[src/rtl/rx_cmd_decoder.sv]
// Decodes UART-received bytes into register-file write/read strobes and ALU commands.
// Every output is registered; any frame error abandons the command in progress.
module rx_cmd_decoder #(
    parameter int DATA_WIDTH = 8,
    parameter int ADDR_WIDTH = 4
) (
    input  logic                  CLK,
    input  logic                  RST,
    input  logic [DATA_WIDTH-1:0] RX_P_DATA,
    input  logic                  RX_D_VLD,
    input  logic                  RX_PAR_ERR,
    input  logic                  RX_STP_ERR,
    output logic                  WrEn,
    output logic                  RdEn,
    output logic [ADDR_WIDTH-1:0] Address,
    output logic [DATA_WIDTH-1:0] WrData,
    output logic                  ALU_EN,
    output logic [3:0]            ALU_FUN,
    output logic                  CLK_GATE_EN,
    output logic                  BUSY,
    output logic                  CMD_ERR
);

    typedef enum logic [2:0] {
        ST_IDLE,
        ST_WR_ADDR,
        ST_WR_DATA,
        ST_RD_ADDR,
        ST_OP_A,
        ST_OP_B,
        ST_ALU_FUN
    } state_t;

    localparam logic [DATA_WIDTH-1:0] CMD_REG_WR = DATA_WIDTH'(8'hAA);
    localparam logic [DATA_WIDTH-1:0] CMD_REG_RD = DATA_WIDTH'(8'hBB);
    localparam logic [DATA_WIDTH-1:0] CMD_ALU_OP = DATA_WIDTH'(8'hCC);
    localparam logic [DATA_WIDTH-1:0] CMD_ALU_NO = DATA_WIDTH'(8'hDD);

    state_t state;
    logic   good_byte;
    logic   bad_byte;

    assign good_byte = RX_D_VLD & ~RX_PAR_ERR & ~RX_STP_ERR;
    assign bad_byte  = RX_D_VLD & (RX_PAR_ERR | RX_STP_ERR);

    // NOTE: all state and outputs use non-blocking assignments so every
    // branch below sees the pre-edge values, including ALU_EN for the gate clear.
    always_ff @(posedge CLK or negedge RST) begin
        if (!RST) begin
            state       <= ST_IDLE;
            WrEn        <= 1'b0;
            RdEn        <= 1'b0;
            Address     <= '0;
            WrData      <= '0;
            ALU_EN      <= 1'b0;
            ALU_FUN     <= '0;
            CLK_GATE_EN <= 1'b0;
            BUSY        <= 1'b0;
            CMD_ERR     <= 1'b0;
        end else begin
            // Strobes default low so each assertion lasts exactly one cycle.
            WrEn    <= 1'b0;
            RdEn    <= 1'b0;
            ALU_EN  <= 1'b0;
            CMD_ERR <= 1'b0;
            if (ALU_EN) begin
                CLK_GATE_EN <= 1'b0;
            end

            if (bad_byte) begin
                state       <= ST_IDLE;
                BUSY        <= 1'b0;
                CMD_ERR     <= 1'b1;
                CLK_GATE_EN <= 1'b0;
            end else if (good_byte) begin
                case (state)
                    ST_IDLE: begin
                        case (RX_P_DATA)
                            CMD_REG_WR: begin
                                state <= ST_WR_ADDR;
                                BUSY  <= 1'b1;
                            end
                            CMD_REG_RD: begin
                                state <= ST_RD_ADDR;
                                BUSY  <= 1'b1;
                            end
                            CMD_ALU_OP: begin
                                state       <= ST_OP_A;
                                BUSY        <= 1'b1;
                                CLK_GATE_EN <= 1'b1;
                            end
                            CMD_ALU_NO: begin
                                state       <= ST_ALU_FUN;
                                BUSY        <= 1'b1;
                                CLK_GATE_EN <= 1'b1;
                            end
                            default: CMD_ERR <= 1'b1;
                        endcase
                    end
                    ST_WR_ADDR: begin
                        Address <= RX_P_DATA[ADDR_WIDTH-1:0];
                        state   <= ST_WR_DATA;
                    end
                    ST_WR_DATA: begin
                        WrData <= RX_P_DATA;
                        WrEn   <= 1'b1;
                        state  <= ST_IDLE;
                        BUSY   <= 1'b0;
                    end
                    ST_RD_ADDR: begin
                        Address <= RX_P_DATA[ADDR_WIDTH-1:0];
                        RdEn    <= 1'b1;
                        state   <= ST_IDLE;
                        BUSY    <= 1'b0;
                    end
                    // Operands land in fixed register-file slots 0 and 1.
                    ST_OP_A: begin
                        Address <= '0;
                        WrData  <= RX_P_DATA;
                        WrEn    <= 1'b1;
                        state   <= ST_OP_B;
                    end
                    ST_OP_B: begin
                        Address <= ADDR_WIDTH'(1);
                        WrData  <= RX_P_DATA;
                        WrEn    <= 1'b1;
                        state   <= ST_ALU_FUN;
                    end
                    ST_ALU_FUN: begin
                        ALU_FUN <= RX_P_DATA[3:0];
                        ALU_EN  <= 1'b1;
                        state   <= ST_IDLE;
                        BUSY    <= 1'b0;
                    end
                    default: begin
                        state <= ST_IDLE;
                        BUSY  <= 1'b0;
                    end
                endcase
            end
        end
    end

endmodule

[config.mk]
export PLATFORM = asap7
export DESIGN_NAME = rx_cmd_decoder
export DESIGN_NICKNAME = d
export VERILOG_FILES = /design/src/rtl/rx_cmd_decoder.sv
export SDC_FILE = /design/constraint.sdc
export NUM_CORES = 1
export LEC_CHECK = 0
export BUFFER_PORTS_ARGS = -buffer_cell BUFx2_ASAP7_75t_R
export CORE_MARGIN = 3
export CORE_UTILIZATION = 55
export CORNER = BC
export CTS_BUF_LIST = BUFx8_ASAP7_75t_R
export CTS_CLUSTER_DIAMETER = 15
export DETAILED_ROUTE_END_ITERATION = 10
export GPL_TIMING_DRIVEN = 0
export PLACE_DENSITY = 0.79
export SETUP_SLACK_MARGIN = 30.0
export SLEW_MARGIN = 10
export SYNTH_ARGS = -nofsm -noshare
export SYNTH_HDL_FRONTEND = slang
export SYNTH_SLANG_ARGS = --single-unit
[constraint.sdc]
# times in ps, capacitances in fF
create_clock -name CLK -period 200 [get_ports CLK]
set_input_delay 40 -clock CLK [delete_from_list [all_inputs] [get_ports CLK]]
set_output_delay 40 -clock CLK [all_outputs]
set_load 2 [all_outputs]
==> flow_summary_export.csv, run 1 <==
group,metric,value,unit
setup_path,start_kind,"flip-flop",
sta,min_period_over_period,0.810,
floorplan,fp.coreArea,30.9,µm²
global_route,grt_pass1_vias,1383,
min_path,hold_path.class,"primary input to flip-flop",
power_and_ir_drop,intPower,0.252,mW
synthesis,yosysUniqueCellTypes,27,
floorplan,start_util,0.598,
floorplan,io_pins,35,
setup_path,worstPathArrival,184,ps
floorplan,die_w,11.8,µm
clock_tree,clock_latency,35,ps
floorplan,die-area,139,µm²
sta,fmax,6170,MHz
power_and_ir_drop,p_leak,12.3,nW
synthesis,syn_avg_cell_area,0.137,µm²
clock_tree,cts_root_buf,"BUFx8",
detailed_routing,wl,414,µm
setup_path,cp-end-kind,"flip-flop",
synthesis,syn_inst,135,
layout,nNetsFinal,214,
detailed_routing,postRouteAntennaNets,0,
power_and_ir_drop,pwr-share-seq,0.395,
synthesis,synth-seq-area-share,0.513,
place,dpl.hpwl,343,µm
sta,finClkSkew,1.35,ps
place,port_buffers,33,
clock_tree,h-tree-depth,1,
run,cap_violations,0,
layout,syn_to_final_growth,30.1,%
clock_tree,cts_buffers,3,
power_and_ir_drop,total_power,0.364,mW
power_and_ir_drop,p_clk_frac,0.347,
setup_path,reg2reg_depth,6,
status,status,"completed",
global_route,grt_overflow_total,0,
sta,slew_violations,0,
setup_path,cpPeakStageDelay,48,ps
synthesis,syn_area,18.5,µm²
layout,n_antenna_cell,0,
power_and_ir_drop,p_per_area,15200,nW/µm²
power_and_ir_drop,comb_power_share,0.258,
detailed_routing,num_vias,1347,
setup_path,cp_common_cell,"AND3x1",
sta,relSlewSlack,0.756,
sta,setup_viol,0,
layout,final_cell_mix,"INVx1 (34), BUFx2 (34), DFFASRHQNx1 (25), TIEHIx1 (25), AO21x1 (17)",
detailed_routing,drc_errors,0,
synthesis,netlist.area_leader.share,0.513,
detailed_routing,drt_iter0_drc,9,
clock_tree,clockBufferDepth,2,
setup_path,cp_cell_sequence,"BUFx3 -> AND3x1 -> AND3x1 -> INVx1 -> OA21x2 -> OAI22x1",
sta,grt_setup_unrepaired,"no",
synthesis,ys_ff_latch,25,
min_path,hold_depth,2,
detailed_routing,via_per_inst,5.61,
synthesis,synth_area_leaders,"DFFASRHQNx1 (51%), AO21x1 (8.1%), INVx1 (8.1%)",
sta,worstMarginPinSlew,78.2,ps
place,gp_congestion,0.501,
setup_path,crit_slowest_cell,"DFFASRHQNx1",
sta,finalWorstSetupSlack,37.9,ps
setup_path,required,222,ps
global_route,grt_max_degree,26,
layout,stdcell_area,24.0,µm²
setup_path,critPathMaxFanout,5,
detailed_routing,post_drt_wl_per_cell,1.73,µm
synthesis,yosys_warnings,1,
setup_path,worstSetupPathType,"flip-flop to flip-flop",
clock_tree,path_clk_slew,13,ps
floorplan,die_h,11.8,µm
clock_tree,cts_tree,"done",
sta,timing_hold_violations_final,0,
sta,whs,11.8,ps
place,placed_area,23.1,µm²
synthesis,synth.largest_area_cell,"DFFASRHQNx1",
sta,tns,0,ps
global_route,track_usage,0.0374,
clock_tree,cts.sinks,25,
global_route,grt_pass1_wl,651,µm
power_and_ir_drop,switching_power,0.112,mW
power_and_ir_drop,max-vdd-ir-drop,8960,µV
place,place_ws,26.0,ps
sta,period_minus_slack,162,ps
floorplan,placement_rows,20,
layout,drive_above_1_share,0.360,
power_and_ir_drop,switching_share,0.307,
detailed_routing,dr.pass1.iters,2,
==> through the flow <==
step / utilization / instances
after floorplan: - / 159
final: 0.777 / 240
after global placement: 0.747 / 232
after CTS: 0.771 / 238
after global routing: 0.777 / 240
after detailed placement: 0.747 / 232
==> worst max-delay path, delay by kind of cell (launching register included) <==
family | cells | cell delay (ps)
buf+inv | 2 | 24
flops | 1 | 48
compound gates | 2 | 27
simple gates | 2 | 49
==> registers in the layout, summed over array words and instances (netlist names) <==
register and flops:
WrData 8, Address 4, WrEn 1, CMD_ERR 1, ALU_FUN 4, BUSY 1
RdEn 1, CLK_GATE_EN 1, ALU_EN 1, state 3
==> cell families after synthesis <==
logic type             Yosys count  share of synthesized area
buffers and inverters           40                      0.109
AO/OA/AOI/OAI                   35                      0.195
AND/OR/NAND/NOR                 33                      0.172
flip-flops                      25                      0.513
XOR/XNOR                         1                    0.00868
other                            1                    0.00237
==> metal layers <==
layer	share of wire	GRT usage	routed length (µm)
M2	0.30	0.0647	123
M3	0.47	0.0706	196
M4	0.15	0.0297	61
M5	0.080	0.0202	33
M6	0	0	0
M7	0	0	0
==> area by class of cell <==
cell class                      instances  area [µm²]
Clock buffer                            3       0.525
Multi-Input combinational cell         70        7.06
Fill cell                             162        6.88
Sequential cell                        25        9.48
Tie cell                               25        1.09
Timing Repair inverter                  1      0.0583
Tap cell                               40        1.17
Buffer                                  3       0.306
Timing Repair Buffer                   35        2.58
Clock inverter                          1      0.0437
Inverter                               37        1.72
==> power by group through the flow <==
stage	clock network (mW)	logic [mW]	registers (mW)
floorplan	0	0.0625	0.146
global placement	0	0.0929	0.147
detailed placement	0	0.0943	0.147
CTS	0.128	0.0949	0.144
global route	0.133	0.0999	0.144
finish	0.126	0.0940	0.144
==> final timing paths <==
path	start	end	slack, ps
min in group asynchronous	RST	WrData[3]	15
max in group asynchronous	RST	WrData[7]	168
worst max-delay path	state[1]	state[1]	38
worst min-delay path	RX_D_VLD	state[0]	12
worst max register to register	state[1]	state[1]	38
worst min register to register	BUSY	BUSY	47
==> timing repair <==
item                                   4_1_cts  5_1_grt
endpoints found under the hold margin        0        0
pin swaps                                    0        1
resized for setup                            0        2
hold buffers                                 0        0
cloned                                       0        2
setup buffers                                2        0
setup endpoints to repair                    8       12
==> synthesized netlist by cell type (all sizes together) <==
| cell type | instances |
|---|---|
| NAND2 | 2 |
| OR3 | 1 |
| AO21 | 20 |
| OAI21 | 3 |
| DFFASRHQN | 25 |
| OAI22 | 2 |
| AO221 | 1 |
| AND4 | 2 |
| OR4 | 3 |
| INV | 37 |
| NOR3 | 1 |
| AO32 | 1 |
| AND3 | 8 |
| AND2 | 12 |
| TIEHI | 1 |
| XOR2 | 1 |
| OA21 | 5 |
| AO22 | 3 |
| OR2 | 3 |
| NOR2 | 1 |
| BUF | 3 |
No activity file was read; power rests on OpenSTA's default activity.
==> inputs of run 2 (changes only) <==
==> constraint.sdc (replaced) <==
# times in ps, capacitances in fF
create_clock -name CLK -period 160 [get_ports CLK]
set_input_delay 32 -clock CLK [delete_from_list [all_inputs] [get_ports CLK]]
set_output_delay 32 -clock CLK [all_outputs]
set_load 2 [all_outputs]
==> run 2 against run 1 <==
First-iteration DRC count grew to 3.0 times the previous value. Routed wire length increased by 15%. Worst setup slack worse by 34 ps. Count of clock-buffer cells in the layout unchanged. Global-route usage rose by 0.32 points. Critical path type unchanged. Combinational power grew 65%. Maximum frequency rose by 4.0%. Worst hold slack got worse by 10 ps.
==> flow_summary_export.csv, run 2 (synthesis gave the netlist of run 1 again) <==
group,metric,value,unit
sta,fmax,6420,MHz
sta,tns,0,ps
detailed_routing,wl_m3,231,µm
floorplan,placement_rows,20,
power_and_ir_drop,max-vdd-ir-drop,12100,µV
clock_tree,clock_latency,35,ps
clock_tree,path_clk_slew,13,ps
global_route,grt_max_degree,26,
floorplan,die_w,11.8,µm
sta,grt_setup_unrepaired,"yes",
layout,reg_top3,"WrData (8), ALU_FUN (4), Address (4)",
sta,finalWorstSetupSlack,4.13,ps
min_path,hold_path.class,"primary input to flip-flop",
clock_tree,post_cts_hold_buffer_count,0,
setup_path,cp-end-kind,"flip-flop",
detailed_routing,dr.pass1.iters,3,
setup_path,worstSetupPathType,"flip-flop to flip-flop",
setup_path,start_kind,"flip-flop",
global_route,track_usage,0.0406,
detailed_routing,drc_errors,0,
setup_path,worstPathArrival,178,ps
floorplan,die-area,139,µm²
setup_path,cpPeakStageDelay,50,ps
clock_tree,cts_root_buf,"BUFx8",
run,cap_violations,0,
status,status,"completed",
place,port_buffers,33,
clock_tree,clockBufferDepth,2,
global_route,grt_pass1_wl,719,µm
floorplan,io_pins,35,
layout,nNetsFinal,232,
clock_tree,cts.sinks,25,
sta,timing_hold_violations_final,0,
floorplan,start_util,0.598,
detailed_routing,post_drt_wl_per_cell,1.85,µm
place,place_ws,-12.9,ps
setup_path,critPathMaxFanout,4,
power_and_ir_drop,p_leak,16.8,nW
layout,top_register,"WrData",
sta,relSlewSlack,0.753,
clock_tree,cts_tree,"done",
setup_path,cp_cell_sequence,"BUFx3 -> AND3x4 -> AND3x1 -> INVx1 -> OA21x2 -> OAI22x1",
floorplan,fp.coreArea,30.9,µm²
detailed_routing,dr_wl_m4,70,µm
global_route,grt_pass1_vias,1465,
detailed_routing,num_vias,1520,
sta,min_period_over_period,0.974,
setup_path,worst-path-buf-inv,2,
layout,mostFrequentLayoutCell,"BUFx3",
clock_tree,cts_buffers,3,
layout,largest_reg_flops,8,
layout,n_antenna_cell,0,
detailed_routing,drt_iter0_drc,27,
layout,drive_above_1_share,0.445,
sta,setup_viol,0,
place,gp_congestion,0.486,
power_and_ir_drop,p_per_area,18500,nW/µm²
layout,syn_to_final_growth,45.1,%
setup_path,crit_slowest_cell,"DFFASRHQNx1",
setup_path,crit_family,"flip-flops",
sta,period_minus_slack,156,ps
detailed_routing,wl,478,µm
setup_path,required,182,ps
floorplan,die_h,11.8,µm
detailed_routing,drt-m2-wl,146,µm
layout,final_cell_mix,"BUFx3 (38), INVx1 (32), DFFASRHQNx1 (25), TIEHIx1 (25), AO21x1 (15)",
global_route,grt_overflow_total,0,
place,dpl.hpwl,332,µm
detailed_routing,postRouteAntennaNets,0,
sta,slew_violations,0,
sta,worstMarginPinSlew,79.1,ps
detailed_routing,via_per_inst,5.89,
clock_tree,h-tree-depth,1,
sta,finClkSkew,1.14,ps
## run 2: through the flow
stage / hold WS (ps) / total power, mW / instance area (µm²) / cells / util
detailed placement: 39.4 / 0.304 / 23.3 / 232 / 0.753
CTS: 1.83 / 0.483 / 26.2 / 254 / 0.848
global placement: 39.3 / 0.302 / 23.3 / 232 / 0.753
global route: 1.34 / 0.510 / 26.8 / 258 / 0.867
floorplan: 15.1 / 0.263 / 19.7 / 159 / -
finish: 1.67 / 0.495 / 26.8 / 258 / 0.867
## run 2: power breakdown
group          internal (mW)  leakage [nW]  total, mW  switching (mW)
Combinational         0.0824          13.7      0.155          0.0729
Clock                 0.0869         0.473      0.159          0.0722
Sequential             0.175          2.64      0.180         0.00554
## run 2: worst paths after layout
check	from	endpoint	slack, ps	cells after the start
worst min-delay path	RX_D_VLD	state[1]	2	2
worst max register to register	state[1]	state[1]	4	6
worst min register to register	BUSY	BUSY	48	2
max in group asynchronous	RST	state[0]	136	1
min in group asynchronous	RST	Address[2]	8	1
worst max-delay path	state[1]	state[1]	4	6
## run 2: repair_timing
| action | 4_1_cts | 5_1_grt |
|---|---|---|
| setup buffers | 15 | 4 |
| pin swaps | 14 | 12 |
| gates cloned | 3 | 0 |
| resized for setup | 31 | 8 |
| endpoints found under the setup margin | 41 | 46 |
## run 2: worst reg2reg max path, stage by stage, from the launching register on
cell and delay (ps):
DFFASRHQNx1 50, BUFx3 21, AND3x4 21, AND3x1 18, INVx1 6, OA21x2 17
OAI22x1 10
## run 2: metal layers
metal  vias to the layer above  share of wire  global-route usage
M2                         810           0.31              0.0746
M4                          23           0.15              0.0257
M3                         118           0.48              0.0794
M6                           0              0                   0
M1                         569              -                   -
M7                           -              0                   0
M5                           0          0.063              0.0199
## run 2: final cells by class
class / instances / area (µm²)
sequential: 25 / 9.48
multi-input combinational: 70 / 7.44
timing repair buffer: 53 / 4.64
fill: 134 / 4.11
inverter: 37 / 1.81
tap: 40 / 1.17
tie: 25 / 1.09
buffer: 3 / 0.554
clock buffer: 3 / 0.525
timing repair inverter: 1 / 0.0583
clock inverter: 1 / 0.0437
==> inputs of run 3 (changes only) <==
--- a/config.mk
+++ b/config.mk
@@ -7,13 +7,12 @@
 export LEC_CHECK = 0
 export BUFFER_PORTS_ARGS = -buffer_cell BUFx2_ASAP7_75t_R
 export CORE_MARGIN = 3
-export CORE_UTILIZATION = 55
+export CORE_UTILIZATION = 38
 export CORNER = BC
-export CTS_BUF_LIST = BUFx8_ASAP7_75t_R
 export CTS_CLUSTER_DIAMETER = 15
 export DETAILED_ROUTE_END_ITERATION = 10
 export GPL_TIMING_DRIVEN = 0
-export PLACE_DENSITY = 0.79
+export PLACE_DENSITY = 0.58
 export SETUP_SLACK_MARGIN = 30.0
 export SLEW_MARGIN = 10
 export SYNTH_ARGS = -nofsm -noshare
==> run 3 against run 2 <==
Design area shrank 0.60%. Worst setup slack gained 1.2 ps. Worst hold slack gained 2.6 ps. Count of clock-buffer cells in the layout grew 1. Clock power shrank 12%. Sequential cell count is the same.
==> flow_summary_export.csv, run 3 (synthesis gave the netlist of run 1 again) <==
group,metric,value,unit
status,status,"completed",
clock_tree,cts_buffers,3,
global_route,grt_pass1_wl,683,µm
sta,relSlewSlack,0.732,
power_and_ir_drop,comb_power_share,0.308,
detailed_routing,post_drt_wl_per_cell,1.68,µm
clock_tree,h-tree-depth,1,
layout,largest_reg_flops,8,
setup_path,worstSetupPathType,"flip-flop to flip-flop",
global_route,grt_max_degree,26,
layout,reg_top3,"WrData (8), ALU_FUN (4), Address (4)",
layout,final_cell_mix,"BUFx3 (40), INVx1 (32), DFFASRHQNx1 (25), TIEHIx1 (25)",
sta,period_minus_slack,155,ps
detailed_routing,wl_m3,199,µm
sta,whs,4.22,ps
layout,drive_above_1_share,0.436,
place,gp_congestion,0.488,
sta,setup_viol,0,
sta,min_period_over_period,0.967,
setup_path,r2r_start,"state[1]",
power_and_ir_drop,p_leak,16.1,nW
sta,finClkSkew,2.55,ps
sta,slew_violations,0,
detailed_routing,drt_iter0_drc,48,
clock_tree,clock_latency,37,ps
layout,syn_to_final_growth,44.2,%
floorplan,die_h,13.0,µm
sta,grt_setup_unrepaired,"yes",
setup_path,cp-end-kind,"flip-flop",
min_path,hold_end,"CMD_ERR",
detailed_routing,via_per_inst,5.42,
power_and_ir_drop,switching_share,0.315,
floorplan,die-area,168,µm²
detailed_routing,drc_errors,0,
min_path,hold_path.class,"primary input to flip-flop",
floorplan,placement_rows,24,
power_and_ir_drop,max-vdd-ir-drop,5180,µV
power_and_ir_drop,switching_power,0.145,mW
min_path,hold_depth,3,
place,placed_area,23.5,µm²
global_route,grt_pass1_vias,1393,
detailed_routing,postRouteAntennaNets,0,
power_and_ir_drop,p_clk_frac,0.305,
sta,worstMarginPinSlew,85.7,ps
layout,n_antenna_cell,0,
setup_path,worstPathArrival,182,ps
sta,fmax,6470,MHz
layout,fin_util,0.595,
clock_tree,cts.sinks,25,
detailed_routing,num_vias,1443,
floorplan,fp.coreArea,44.8,µm²
floorplan,start_util,0.412,
detailed_routing,dr_wl_m4,59,µm
layout,top_register,"WrData",
floorplan,die_w,13.0,µm
layout,mostFrequentLayoutCell,"BUFx3",
detailed_routing,wl,447,µm
power_and_ir_drop,total_power,0.461,mW
run,cap_violations,0,
sta,finalWorstSetupSlack,5.35,ps
min_path,hold_start,"RX_D_VLD",
floorplan,io_pins,35,
power_and_ir_drop,intPower,0.316,mW
clock_tree,path_clk_slew,30,ps
setup_path,r2r_slack,5,ps
detailed_routing,dr.pass1.iters,4,
sta,timing_hold_violations_final,0,
setup_path,start_kind,"flip-flop",
clock_tree,clockBufferDepth,2,
clock_tree,cts_root_buf,"BUFx2",
layout,nNetsFinal,232,
setup_path,required,187,ps
setup_path,reg2reg_depth,5,
power_and_ir_drop,p_per_area,17300,nW/µm²
layout,stdcell_area,26.6,µm²
setup_path,critPathMaxFanout,5,
global_route,track_usage,0.0322,
layout,fill_cells,268,
setup_path,r2r-end,"ALU_FUN[0]",
power_and_ir_drop,pwr-share-seq,0.387,
global_route,grt_overflow_total,0,
place,port_buffers,33,
detailed_routing,drt-m2-wl,149,µm
place,place_ws,-15.1,ps
clock_tree,cts_tree,"done",
place,dpl.hpwl,344,µm
run 3: metrics by stage:
stage               TNS (ps)  std cells
CTS                        0        259
finish                     0        266
global route               0        266
floorplan                  0        159
detailed placement     -90.0        240
global placement       -69.2        240
run 3: power by group through the flow:
stage | Sequential, mW | Clock (mW) | Combinational [mW]
6_report | 0.178 | 0.140 | 0.142
5_1_grt | 0.179 | 0.149 | 0.150
4_1_cts | 0.178 | 0.143 | 0.137
3_5_place_dp | 0.184 | 0 | 0.120
3_3_place_gp | 0.183 | 0 | 0.119
2_1_floorplan | 0.183 | 0 | 0.0802
run 3: worst max-delay path by stage:
stage               startpoint         end  slack, ps
floorplan             state[1]   WrData[7]        0.4
global placement      state[1]   WrData[7]        -12
detailed placement    state[1]   WrData[7]        -15
CTS                   state[2]   WrData[7]          6
global route          state[1]  ALU_FUN[0]        0.3
finish                state[1]  ALU_FUN[0]          5
run 3: cell type report:
type | count | area (µm²) | share of cell area
inverter | 37 | 1.79 | 0.0673
timing repair inverter | 1 | 0.0583 | 0.00219
sequential | 25 | 9.48 | 0.356
timing repair buffer | 53 | 4.51 | 0.169
buffer | 3 | 0.496 | 0.0186
multi-input combinational | 70 | 7.36 | 0.276
tap | 48 | 1.40 | 0.0525
clock buffer | 4 | 0.452 | 0.0170
tie | 25 | 1.09 | 0.0411
run 3: critical path, cell delays in order (launching register included):
cell,delay (ps)
DFFASRHQNx1,48
BUFx3,20
BUFx6f,14
OR4x2,34
INVx2,12
OA21x2,17
run 3: repair_timing:
action                                 CTS  global route
endpoints found under the hold margin    2             3
resized for setup                       29             5
setup endpoints to repair               44            46
gates cloned                             2             0
pin swaps                                8             7
hold buffers                             1             1
setup buffers                           12             6
run 3: routing by layer:
metal,track usage,part of all wire
M4,0.0219,0.13
M3,0.0588,0.45
M7,0,0
M6,0,0
M5,0.0198,0.085
M2,0.0588,0.33
